$ cat src/rtl/channel_wait_generator_pkg.sv
// channel_wait_generator_pkg: shared cycle-state encoding and default wait/timeout clock counts
package channel_wait_generator_pkg;
    typedef enum logic [1:0] {IDLE = 2'd0, WAIT = 2'd1, DONE = 2'd2} state_t;
    localparam int DEFAULT_IO_WAIT_CYCLES  = 2;
    localparam int DEFAULT_MEM_WAIT_CYCLES = 0;
    localparam int DEFAULT_TIMEOUT_CYCLES  = 64;
endpackage

$ cat src/rtl/channel_wait_generator_wait_counter.sv
// channel_wait_generator_wait_counter: loadable saturating counter with terminal flag
// Ports: clock, reset_n (async, active-low); load/load_value preset the count;
// enable steps it (down, or up when COUNT_UP); terminal is count<=TERMINAL (down)
// or count>=TERMINAL (up).
module channel_wait_generator_wait_counter #(
    parameter int WIDTH    = 4,
    parameter bit COUNT_UP = 1'b0,
    parameter int TERMINAL = 1
) (
    input  logic             clock,
    input  logic             reset_n,
    input  logic             load,
    input  logic [WIDTH-1:0] load_value,
    input  logic             enable,
    output logic             terminal
);
    localparam logic [WIDTH-1:0] MAX  = '1;
    localparam logic [WIDTH-1:0] TERM = WIDTH'(TERMINAL);
    logic [WIDTH-1:0] count;
    always_ff @(posedge clock or negedge reset_n) begin
        if (!reset_n) count <= '0;
        else if (load) count <= load_value;
        else if (enable) count <= COUNT_UP ? (count == MAX ? count : count + 1'b1)
                                           : (count == '0 ? count : count - 1'b1);
    end
    assign terminal = COUNT_UP ? (count >= TERM) : (count <= TERM);
endmodule

$ cat src/rtl/channel_wait_generator.sv
// channel_wait_generator: drives io_channel_ready low to insert wait states for slow devices
// Ports: clock, reset_n (async, active-low); address_enable, io/memory read/write
// strobes (active-low) and selects form the request; device_busy extends the wait;
// clear_timeout clears timeout_error. Outputs are registered: io_channel_ready
// (0 = wait), cycle_active, access_done (1-clock release pulse), timeout_error (sticky).
module channel_wait_generator
    import channel_wait_generator_pkg::*;
#(
    parameter int IO_WAIT_CYCLES  = DEFAULT_IO_WAIT_CYCLES,
    parameter int MEM_WAIT_CYCLES = DEFAULT_MEM_WAIT_CYCLES,
    parameter int COUNT_WIDTH     = 4,
    parameter int TIMEOUT_CYCLES  = DEFAULT_TIMEOUT_CYCLES,
    parameter int TIMEOUT_WIDTH   = 7
) (
    input  logic clock,
    input  logic reset_n,
    input  logic address_enable,
    input  logic io_read_n,
    input  logic io_write_n,
    input  logic memory_read_n,
    input  logic memory_write_n,
    input  logic io_select,
    input  logic memory_select,
    input  logic device_busy,
    input  logic clear_timeout,
    output logic io_channel_ready,
    output logic cycle_active,
    output logic access_done,
    output logic timeout_error
);
    localparam logic [COUNT_WIDTH-1:0] IO_N  = COUNT_WIDTH'(IO_WAIT_CYCLES);
    localparam logic [COUNT_WIDTH-1:0] MEM_N = COUNT_WIDTH'(MEM_WAIT_CYCLES);
    state_t state, state_next;
    logic io_req, mem_req, req, prev_req, start, load;
    logic wait_term, timeout_term, release_wait;
    logic ready_next, active_next, done_next, timeout_next;
    logic [COUNT_WIDTH-1:0] wait_n;
    assign io_req       = io_select & ~address_enable & (~io_read_n | ~io_write_n);
    assign mem_req      = memory_select & (~memory_read_n | ~memory_write_n);
    assign req          = io_req | mem_req;
    assign start        = req & ~prev_req;
    assign wait_n       = io_req ? IO_N : MEM_N;
    assign load         = (state == IDLE) & start;
    assign release_wait = wait_term & ~device_busy;
    channel_wait_generator_wait_counter #(
        .WIDTH(COUNT_WIDTH), .COUNT_UP(1'b0), .TERMINAL(1)
    ) u_wait (
        .clock(clock), .reset_n(reset_n), .load(load), .load_value(wait_n),
        .enable(state == WAIT), .terminal(wait_term)
    );
    channel_wait_generator_wait_counter #(
        .WIDTH(TIMEOUT_WIDTH), .COUNT_UP(1'b1), .TERMINAL(TIMEOUT_CYCLES)
    ) u_timeout (
        .clock(clock), .reset_n(reset_n), .load(load), .load_value(TIMEOUT_WIDTH'(1)),
        .enable(state == WAIT), .terminal(timeout_term)
    );
    // prev_req resets high so a strobe still held across reset is not taken as a new start.
    always_ff @(posedge clock or negedge reset_n) begin
        if (!reset_n) begin
            state            <= IDLE;
            prev_req         <= 1'b1;
            io_channel_ready <= 1'b1;
            cycle_active     <= 1'b0;
            access_done      <= 1'b0;
            timeout_error    <= 1'b0;
        end else begin
            state            <= state_next;
            prev_req         <= req;
            io_channel_ready <= ready_next;
            cycle_active     <= active_next;
            access_done      <= done_next;
            timeout_error    <= timeout_next;
        end
    end
    always_comb begin
        state_next = IDLE;
        unique case (state)
            IDLE:    state_next = !start ? IDLE : (wait_n != '0 || device_busy) ? WAIT : DONE;
            WAIT:    state_next = !req ? IDLE : (release_wait || timeout_term) ? DONE : WAIT;
            DONE:    state_next = req ? DONE : IDLE;
            default: state_next = IDLE;
        endcase
    end
    // A normal release on the same clock as the timeout is not a timeout; an abort never is.
    always_comb begin
        ready_next   = state_next != WAIT;
        active_next  = state_next != IDLE;
        done_next    = (state_next == DONE) && (state != DONE);
        timeout_next = ((state == WAIT) && req && !release_wait && timeout_term)
                     | (timeout_error & ~clear_timeout);
    end
endmodule

$ cat config.mk
export PLATFORM = ihp-sg13g2
export DESIGN_NAME = channel_wait_generator
export DESIGN_NICKNAME = d
export VERILOG_FILES = /design/src/rtl/channel_wait_generator_pkg.sv /design/src/rtl/channel_wait_generator_wait_counter.sv /design/src/rtl/channel_wait_generator.sv
export SDC_FILE = /design/constraint.sdc
export NUM_CORES = 1
export LEC_CHECK = 0
export ABC_AREA = 1
export BUFFER_PORTS_ARGS = -buffer_cell sg13g2_buf_2
export CAP_MARGIN = 10
export CORE_AREA = 20 20 83 86
export DETAILED_ROUTE_END_ITERATION = 10
export DIE_AREA = 0 0 103 106
export PLACE_DENSITY = 0.64
export SYNTH_ARGS = -nofsm -noshare
export SYNTH_HDL_FRONTEND = slang
export SYNTH_SLANG_ARGS = --single-unit
export TNS_END_PERCENT = 20
$ cat constraint.sdc
create_clock -name clock -period 1.05 [get_ports clock]
set_input_delay 0.105 -clock clock [delete_from_list [all_inputs] [get_ports clock]]
set_output_delay 0.105 -clock clock [all_outputs]
set_load 0.05 [all_outputs]
Word-level counts from Yosys, hierarchy flattened
Cells that the tools add are included.

Flip-flop bits (word level): 18. Input port bits: 11. Output and inout bits: 4. Logic and storage cells: 66.

Add/sub/neg operators: 2. Magnitude comparators: 2. Equality and inequality tests: 8. Muxes and demuxes: 13. Bitwise logic cells: 19. Reduce and logical (&&, ||, !) cells: 14.

Operators by type and width (number): $mux W7 (3); $mux W2 (6); $mux W4 (3); $not A1 Y1 (8); $add A7 B1 Y7 const B (1); $and A1 B1 Y1 (7); $eq A7 B7 Y1 const B (1); $ge A7 B7 Y1 const B (1); $ne A2 B2 Y1 const B (3); $pmux W2 S3 (1); $eq A2 B2 Y1 const B (2); $le A4 B1 Y1 const B (1); $logic_and A1 B1 Y1 (4); $logic_not A4 Y1 (1); $or A1 B1 Y1 (4); $reduce_and A2 Y1 (2); $reduce_bool A2 Y1 (2); $reduce_bool A4 Y1 (1); $sub A4 B1 Y4 const B (1); $eq A2 B1 Y1 const B (1); $logic_not A2 Y1 (1); $logic_or A1 B1 Y1 (2); $ne A2 B1 Y1 const B (1); $logic_not A1 Y1 (1).

Longest topological paths before layout
Gate-level depths: netlist of run 1.

Depth in word-level cells: 11. Mapped depth: 9. Depth with buffers taken out: 9.

Cells and area by module
A second synthesis of run 1 with hierarchy kept.

Cells, all modules: 141. Area, all modules: 1959.6 µm².

Modules (own cells, without submodules): channel_wait_generator_wait_counter at u_timeout (instances 1, cells an instance 61, area an instance 823.7 µm², seq. area each 342.9 µm²); channel_wait_generator (instances 1, cells an instance 45, area an instance 664.1 µm², seq. area each 342.9 µm²); channel_wait_generator_wait_counter at u_wait (instances 1, cells an instance 35, area an instance 471.7 µm², seq. area each 196.0 µm²).

Least setup slack after synthesis of run 1
Ideal clock, no wire load.

Kind: register to register. From: register u_timeout.count[0]. To: register u_timeout.count[1]. Library setup time: 0.119 ns. Arrival: 0.739 ns. Data required time: 0.931 ns. Slack: 0.192 ns. Cell stages (with the launch flop): 7. Path buffers: 0. Period minus slack after synthesis: 0.858 ns. Cells stage by stage: dfrbpq_1 -> nand2_2 -> nor3_2 -> nand3_1 -> nand2_2 -> nand3_1 -> nand2_1.

Cells in the longest elaborated chain, start to end: 4. Elaborated cells on any way between the ends: 7. Those cells by class: add/sub (1); eq/ne (2); mux (3); reduce/logical (1).

RTL lines: start: declaration (line channel_wait_generator_wait_counter.sv:19) `logic [WIDTH-1:0] count;`; start signal: assignment (line channel_wait_generator_wait_counter.sv:22) `else if (load) count <= load_value;`; start signal: assignment (line channel_wait_generator_wait_counter.sv:23) `else if (enable) count <= COUNT_UP ? (count == MAX ? count : count + 1'b1)`; $add A7 B1 Y7 (line channel_wait_generator_wait_counter.sv:23); $mux W7 (2 in a row) (line channel_wait_generator_wait_counter.sv:23); $mux W7 (line channel_wait_generator_wait_counter.sv:22).

Several ways; a longest one is shown, not always the timed one. The select of a mux whose other input is x is not followed. A chain may end at the register's enable or synchronous reset.

Final worst setup path of run 1
From: register u_timeout.count[1]. To: register u_timeout.count[2].

The elaborated chain is that of the path after synthesis.

==> impl_metrics.ini, run 1 <==
[clock_tree]
cts_sinks = 18
htreeDepth = 2
clk_latency_ns = 0.19
cts_tree = built
cts_root_buf = buf_2
clockBufferDepth = 2
cts_buffers = 5
cts_hold_buf = 0
clk_pin_slew_ns = 0.05

[sta]
drv_fanout = 0
setup_viol = 0
period_minus_slack_ns = 0.9722
hold-worst-slack_ns = 0.1039
slew_headroom_pct = 92.02
worst_pin_slew_ns = 0.2001
slew_violations = 0
final-hold-violation-count = 0
setup_ws_ns = 0.07776
tns_ns = 0
skew_ns = 0.001423
finalCritPeriodShare_pct = 92.59
timing.fmax_ghz = 1.029

[die]
die_area_sq_mm = 0.01092
taps = 0
rows = 16
initial_core_util_pct = 43.08
fp.dieH_um = 106
io_pins = 15
coreArea_sq_mm = 0.003774
die_width_um = 103

[synthesis]
ys_top_cells_by_area = dfrbpq_1 54%, nand2_1 11%, nand3_1 8.4%
ys_seq_area_share_pct = 54.24
synthDistinctLibCells = 17
synth_top_area_share_pct = 54.24
yosysWarnings = 1
postSynthCellCount = 109
synth_ff_type = dfrbpq_1
synth_area_sq_mm = 0.001626
synth_top_cell_by_area = dfrbpq_1
syn-num-nets = 120
syn_avg_cell_area_sq_um = 14.91
ys_seq_elements = 18

[power_and_ir_drop]
p_per_area_mw_per_mm2 = 924.0
p_leak_uw = 0.1240
pwr-share-seq_pct = 66.0
p_clk_share_pct = 13.8
combPwrFrac_pct = 20.2
total_power_uw = 1743
p_int_uw = 1336
peakVddDrop_uv = 11120
swShare_pct = 23.38
power.switching_uw = 407.5

[global_route]
antenna_found_initial = 0
grt-ovfl-total = 0
grt_pass1_wl_mm = 4.471
grt_pass1_vias = 785
grt_start_max_net_pins = 9
grt_usage_pct = 3.834

[routing]
wl_per_cell_um = 18.23
first_pass_iters = 3
via_per_inst = 5.336
vias = 747
route.detailed.drc = 0
drt_iter0_markers = 21
drt-total-wl_mm = 2.552
drtAntennaViolNets = 0

[placed_design]
gp_congestion = 0.5496
numPortBuffers = 14
dpl_worst_slack_ns = 0.07820
postPlaceCellArea_sq_mm = 0.001805
place_hpwl_mm = 2.018

[job]
maxCapViolCount = 0

[worst_setup_path]
cp.required_ns = 1.13
critPathMaxFanout = 5
crit_chain = nand2_2, nor3_2, nand3_1, nand2_2, nand3_1, nand2_1
cp.buffers_inverters = 0
crit_family = simple AND/OR/NAND/NOR gates
cp.arrival_ns = 1.05
slowest_stage = nand3_1
critPathCaptureType = register
start_kind = register
critical_path_class = register to register
slowest_delay_ns = 0.22

[run_status]
status = finished, final reports clean

[final_layout]
final_area_sq_mm = 0.001887
final_common_cell = nand2_1
diodes = 0
area_growth_pct = 16.07
num-nets-final = 151
final_cell_mix = 25 x nand2_1, 20 x buf_2, 16 x inv_1, 16 x dfrbpq_1, 15 x nand3_1
drive_gt1_share_pct = 22.14

[worst_hold_path]
worstHoldPathType = input pin to register
state kept, by name, indices dropped and copies added (netlist names):
name and cells:
state 2, prev_req 1, cycle_active 1, io_channel_ready 1
u_timeout.count 7, access_done 1, timeout_error 1, u_wait.count 4
routing by layer:
layer | wire length [um] | track usage, % | up-vias
Metal5 | 0 | 0 | -
Metal2 | 1343 | 9.701 | 326
Metal3 | 1204 | 6.155 | 2
Metal1 | - | - | 419
Metal4 | 3 | 0 | 0
cell families after synthesis:
logic type             Yosys count  share of synthesized area, %
flip-flops                      18                         54.24
XOR/XNOR                         2                         1.786
AO/OA/AOI/OAI                   11                         6.138
AND/OR/NAND/NOR                 61                         31.36
buffers and inverters           17                         6.473
synth_stat cells, types with 2 or more instances:
cell type	n
o21ai_1	5
dfrbpq_1	18
nand2_1	25
nor3_1	3
nand2_2	4
inv_4	2
a21oi_1	6
nand3_1	15
nor2b_1	3
nor2_1	8
inv_1	14
worst register-to-register path: cells and delay by family (launching register included):
family / cells / stage delay, ns
DFF: 1 / 0.21
and+or+nand+nor: 6 / 0.65
power groups by stage:
stage | Sequential [uW] | Clock, uW | Combinational (uW)
detailed placement | 1160 | 0 | 341
global placement | 1160 | 0 | 331
CTS | 1150 | 250 | 343
finish | 1150 | 241 | 351
floorplan | 1180 | 0 | 213
global route | 1160 | 276 | 397
through the flow:
step           util, %  instances
2_1_floorplan        -        109
3_3_place_gp     47.84        130
3_5_place_dp     47.84        130
4_1_cts          49.33        137
5_1_grt          50.00        140
6_report         50.00        140
final cells by class:
| class | count | area (sq um) |
|---|---|---|
| Clock buffer | 5 | 45.36 |
| Timing Repair Buffer | 24 | 201.4 |
| Inverter | 17 | 105.2 |
| Sequential cell | 18 | 885.4 |
| Fill cell | 230 | 1887 |
| Clock inverter | 2 | 10.89 |
| Multi-Input combinational cell | 74 | 638.7 |
repair_timing:
| item | in CTS | in global routing |
|---|---|---|
| resized for setup | 0 | 2 |
| setup buffers | 0 | 3 |
| endpoints found under the setup margin | 0 | 4 |
final timing paths:
kind | start | endpoint | slack [ns] | cells after the start
setup / recovery | u_timeout.count[1] | u_timeout.count[2] | 0.08 | 6
hold / removal | clear_timeout | timeout_error | 0.10 | 3
setup reg to reg | u_timeout.count[1] | u_timeout.count[2] | 0.08 | 6
hold reg to reg | timeout_error | timeout_error | 0.29 | 2
max in group asynchronous | reset_n | u_timeout.count[0] | 0.71 | 2
min in group asynchronous | reset_n | prev_req | 0.14 | 1
(Power assumes the default switching activity.)
==> inputs of run 2 (changes only) <==
Clock period 1.05 ns to 0.9 ns, I/O delays scaled along.
==> run 2 against run 1 <==
  * The flow now finishes with violations (setup timing)
  * Clock skew increased by 0.0025 ns
  * Sequential share of layout area decreased by 1.5 points
  * Non-clock buffer count increased by 7
  * First-iteration DRC count increased by 52%
  * Setup slack got worse by 0.082 ns
==> impl_metrics.ini, run 2 (synthesis results as in run 1) <==
[routing]
wl_metal2_mm = 1.320
drt_iter0_markers = 32
vias = 783
wl_per_cell_um = 18.30
first_pass_iters = 4
metal3_length_mm = 1.337
drt-total-wl_mm = 2.690
route.metal4.wl_um = 32
drtAntennaViolNets = 0
via_per_inst = 5.327
route.detailed.drc = 0

[global_route]
grt_usage_pct = 3.786
grt_pass1_wl_mm = 4.420
grt-ovfl-total = 0
antenna_found_initial = 0
grt_start_max_net_pins = 9
grt_pass1_vias = 775

[placed_design]
numPortBuffers = 14
dpl_worst_slack_ns = -0.03974
postPlaceCellArea_sq_mm = 0.001853
gp_congestion = 0.5305
place_hpwl_mm = 2.053

[sta]
tns_ns = -0.004542
rsz0062_at_grt = true
setup_viol = 1
worst_pin_slew_ns = 0.1615
slew_violations = 0
final-hold-violation-count = 0
skew_ns = 0.003904
setup_ws_ns = -0.004542
slew_headroom_pct = 93.56
drv_fanout = 0
timing.fmax_ghz = 1.106
finalCritPeriodShare_pct = 100.5
period_minus_slack_ns = 0.9045

[final_layout]
largest_reg_flops = 7
top_regs = u_timeout.count: 7 flops, u_wait.count: 4 flops, state: 2 flops
top_register = u_timeout.count
diodes = 0
final_common_cell = nand2_1
final_area_sq_mm = 0.001950
final_cell_mix = 25 x nand2_1, 23 x buf_2, 16 x inv_1, 16 x dfrbpq_1, 15 x nand3_1
num-nets-final = 158
drive_gt1_share_pct = 23.81
area_growth_pct = 19.98

[clock_tree]
clk_latency_ns = 0.19
cts_buffers = 5
clockBufferDepth = 2
cts_root_buf = buf_2
clk_pin_slew_ns = 0.06
htreeDepth = 2
cts_sinks = 18
cts_tree = built

[worst_setup_path]
crit_chain = nand2_2, nor3_2, nand3_1, buf_4, nand2_2, nand3_1, nand2_1
cp.required_ns = 0.98
critPathCaptureType = register
cp.arrival_ns = 0.98
slowest_stage = dfrbpq_1
critPathMaxFanout = 5
slowest_delay_ns = 0.20
start_kind = register
critical_path_class = register to register

[die]
io_pins = 15
die_width_um = 103
rows = 16
fp.dieH_um = 106
die_area_sq_mm = 0.01092
taps = 0
coreArea_sq_mm = 0.003774
initial_core_util_pct = 43.08

[power_and_ir_drop]
p_clk_share_pct = 14.4
power.switching_uw = 494.7
p_leak_uw = 0.1196
swShare_pct = 23.94
p_int_uw = 1572
peakVddDrop_uv = 7683
combPwrFrac_pct = 21.4
p_per_area_mw_per_mm2 = 1060
pwr-share-seq_pct = 64.2

[worst_hold_path]
worstHoldPathType = input pin to register

[run_status]
violations = setup timing
status = finished, violations left

[job]
maxCapViolCount = 0
[run 2: final timing paths]
kind	startpoint	end	slack, ns	cells past startpoint
worst max-delay path	u_timeout.count[1]	u_timeout.count[1]	-0.005	7
worst min-delay path	clear_timeout	timeout_error	0.08	3
worst max register to register	u_timeout.count[1]	u_timeout.count[1]	-0.005	7
worst min register to register	timeout_error	timeout_error	0.29	2
max in group asynchronous	reset_n	u_timeout.count[2]	0.60	2
min in group asynchronous	reset_n	state[0]	0.09	1
[run 2: critical path: cells and delay by family, from the launching register on]
kind	cells	cell delay [ns]
buf+inv	1	0.11
simple gates	6	0.49
flops	1	0.20
[run 2: metal layers]
metal | track usage, % | vias up | share of wire (%)
Metal4 | 0 | 0 | 1.2
Metal3 | 6.550 | 10 | 50
Metal5 | 0 | - | 0
Metal1 | - | 436 | -
Metal2 | 8.920 | 337 | 49
[run 2: final cells by class]
class / instances / area (sq um)
flip-flops and latches: 18 / 885.4
inverters: 17 / 105.2
multi-input cells: 74 / 638.7
clock buffers: 5 / 45.36
fillers: 229 / 1823
repair buffers: 31 / 264.9
clock inverters: 2 / 10.89
[run 2: through the flow]
| stage | hold WS [ns] | util [%] | power, uW | instances |
|---|---|---|---|---|
| 3_5_place_dp | 0.2812 | 49.09 | 1783 | 136 |
| 4_1_cts | 0.08478 | 51.15 | 2071 | 145 |
| 2_1_floorplan | 0.1870 | - | 1626 | 109 |
| 5_1_grt | 0.07351 | 51.68 | 2176 | 147 |
| 3_3_place_gp | 0.2837 | 49.09 | 1770 | 136 |
| 6_report | 0.08366 | 51.68 | 2067 | 147 |
[run 2: repair_timing]
item | 4_1_cts | 5_1_grt
endpoints found under the setup margin | 4 | 13
setup buffers | 2 | 2
hold buffers | 0 | 0
gates resized for setup | 0 | 3
pin swaps | 1 | 3
[run 2: power by group through the flow]
stage          registers [uW]  clock network (uW)  logic [uW]
2_1_floorplan            1380                   0         249
3_3_place_gp             1340                   0         431
3_5_place_dp             1340                   0         441
4_1_cts                  1320                 304         445
5_1_grt                  1330                 341         501
6_report                 1330                 297         442
==> inputs of run 3 (changes only) <==
Settings changed: MAX_ROUTING_LAYER set to Metal4.
==> run 3 against run 2 <==
  * Setup slack improved by 0.00096 ns
  * Register-to-register slack about the same
  * Non-clock buffer count unchanged
  * Final cell count unchanged
  * The flow still finishes with violations (setup timing)
  * Power about the same
  * Core utilization unchanged
  * Clock skew decreased by 0.00099 ns
  * Flip-flop and latch count unchanged
==> impl_metrics.ini, run 3 (synthesis results as in run 1) <==
[global_route]
grt_usage_pct = 5.319
grt_start_max_net_pins = 9
grt_pass1_vias = 785
grt-ovfl-total = 0
grt_pass1_wl_mm = 4.428
antenna_found_initial = 0

[routing]
drt-total-wl_mm = 2.659
drtAntennaViolNets = 0
via_per_inst = 5.272
wl_per_cell_um = 18.09
vias = 775
first_pass_iters = 4
drt_iter0_markers = 36
route.detailed.drc = 0

[clock_tree]
htreeDepth = 2
cts_tree = built
clk_latency_ns = 0.19
cts_root_buf = buf_2
clockBufferDepth = 2
cts_buffers = 5
clk_pin_slew_ns = 0.06
cts_sinks = 18

[power_and_ir_drop]
p_clk_share_pct = 14.3
pwr-share-seq_pct = 64.3
p_int_uw = 1572
combPwrFrac_pct = 21.4
peakVddDrop_uv = 7696
power.switching_uw = 493.5
swShare_pct = 23.89
p_per_area_mw_per_mm2 = 1059
p_leak_uw = 0.1196

[final_layout]
num-nets-final = 158
area_growth_pct = 19.98
top_register = u_timeout.count
top_regs = u_timeout.count: 7 flops, u_wait.count: 4 flops, state: 2 flops
final_common_cell = nand2_1
drive_gt1_share_pct = 23.81
ff_latch_area_sq_um = 885.4
diodes = 0
fill_cells = 229
final_cell_mix = 25 x nand2_1, 23 x buf_2, 16 x inv_1, 16 x dfrbpq_1, 15 x nand3_1
multi_input_area_sq_um = 638.7
largest_reg_flops = 7

[die]
fp.dieH_um = 106
die_width_um = 103
rows = 16
initial_core_util_pct = 43.08
coreArea_sq_mm = 0.003774
taps = 0
die_area_sq_mm = 0.01092
io_pins = 15

[sta]
final-hold-violation-count = 0
drv_fanout = 0
slew_violations = 0
finalCritPeriodShare_pct = 100.4
period_minus_slack_ns = 0.9036
skew_ns = 0.002915
slew_headroom_pct = 93.25
setup_ws_ns = -0.003585
setup_viol = 1
worst_pin_slew_ns = 0.1692
rsz0062_at_grt = true
timing.fmax_ghz = 1.107
hold-worst-slack_ns = 0.08592

[run_status]
status = finished, violations left
violations = setup timing

[job]
maxCapViolCount = 0

[worst_setup_path]
cp.required_ns = 0.98
critical_path_class = register to register
cp.arrival_ns = 0.98
critPathMaxFanout = 5
start_kind = register
critPathCaptureType = register

[placed_design]
gp_congestion = 0.6582
numPortBuffers = 14
dpl_worst_slack_ns = -0.03974
place_hpwl_mm = 2.053

[worst_hold_path]
worstHoldPathType = input pin to register
[run 3: final cells by class]
type                       count  share of cell area [%]
inverter                      17                   5.395
sequential                    18                   45.40
clock inverter                 2                  0.5581
multi-input combinational     74                   32.74
clock buffer                   5                   2.326
timing repair buffer          31                   13.58
[run 3: path summary, 6_finish.rpt]
check,startpoint,end,slack (ns),cells past startpoint
max,u_timeout.count[1],u_timeout.count[1],-0.004,7
min,clear_timeout,timeout_error,0.09,3
max reg2reg,u_timeout.count[1],u_timeout.count[1],-0.004,7
min reg2reg,timeout_error,timeout_error,0.29,2
max in group asynchronous,reset_n,u_timeout.count[2],0.60,2
min in group asynchronous,reset_n,state[0],0.10,1
[run 3: what timing repair did]
action | in CTS | in global routing
pin swaps | 1 | 3
setup buffers | 2 | 2
setup endpoints to repair | 4 | 13
gates resized for setup | 0 | 3
hold buffers | 0 | 0
[run 3: critical path: stages (launching register included)]
cell	delay, ns
dfrbpq_1	0.20
nand2_2	0.06
nor3_2	0.15
nand3_1	0.11
buf_4	0.11
nand2_2	0.05
nand3_1	0.08
nand2_1	0.04
[run 3: metal layers]
metal | vias to the layer above | GRT usage [%] | wire length [um]
Metal1 | 434 | - | -
Metal2 | 331 | 8.920 | 1318
Metal3 | 10 | 6.550 | 1296
Metal4 | 0 | 0 | 44
Metal5 | - | - | 0
[run 3: metrics by stage]
| stage | util (%) | cells | cell area [sq um] | setup TNS [ns] | total power [uW] |
|---|---|---|---|---|---|
| floorplan | - | 109 | 1626 | 0 | 1626 |
| detailed placement | 49.09 | 136 | 1853 | -0.1131 | 1783 |
| global placement | 49.09 | 136 | 1853 | -0.01779 | 1770 |
| CTS | 51.15 | 145 | 1931 | 0 | 2071 |
| finish | 51.68 | 147 | 1950 | -0.003585 | 2066 |
| global route | 51.68 | 147 | 1950 | -0.4798 | 2176 |
[run 3: power groups by stage]
stage	Sequential, uW	Clock [uW]	Combinational, uW
after detailed placement	1340	0	441
after CTS	1320	304	445
after global routing	1330	341	501
final	1330	296	443
after floorplan	1380	0	249
after global placement	1340	0	431
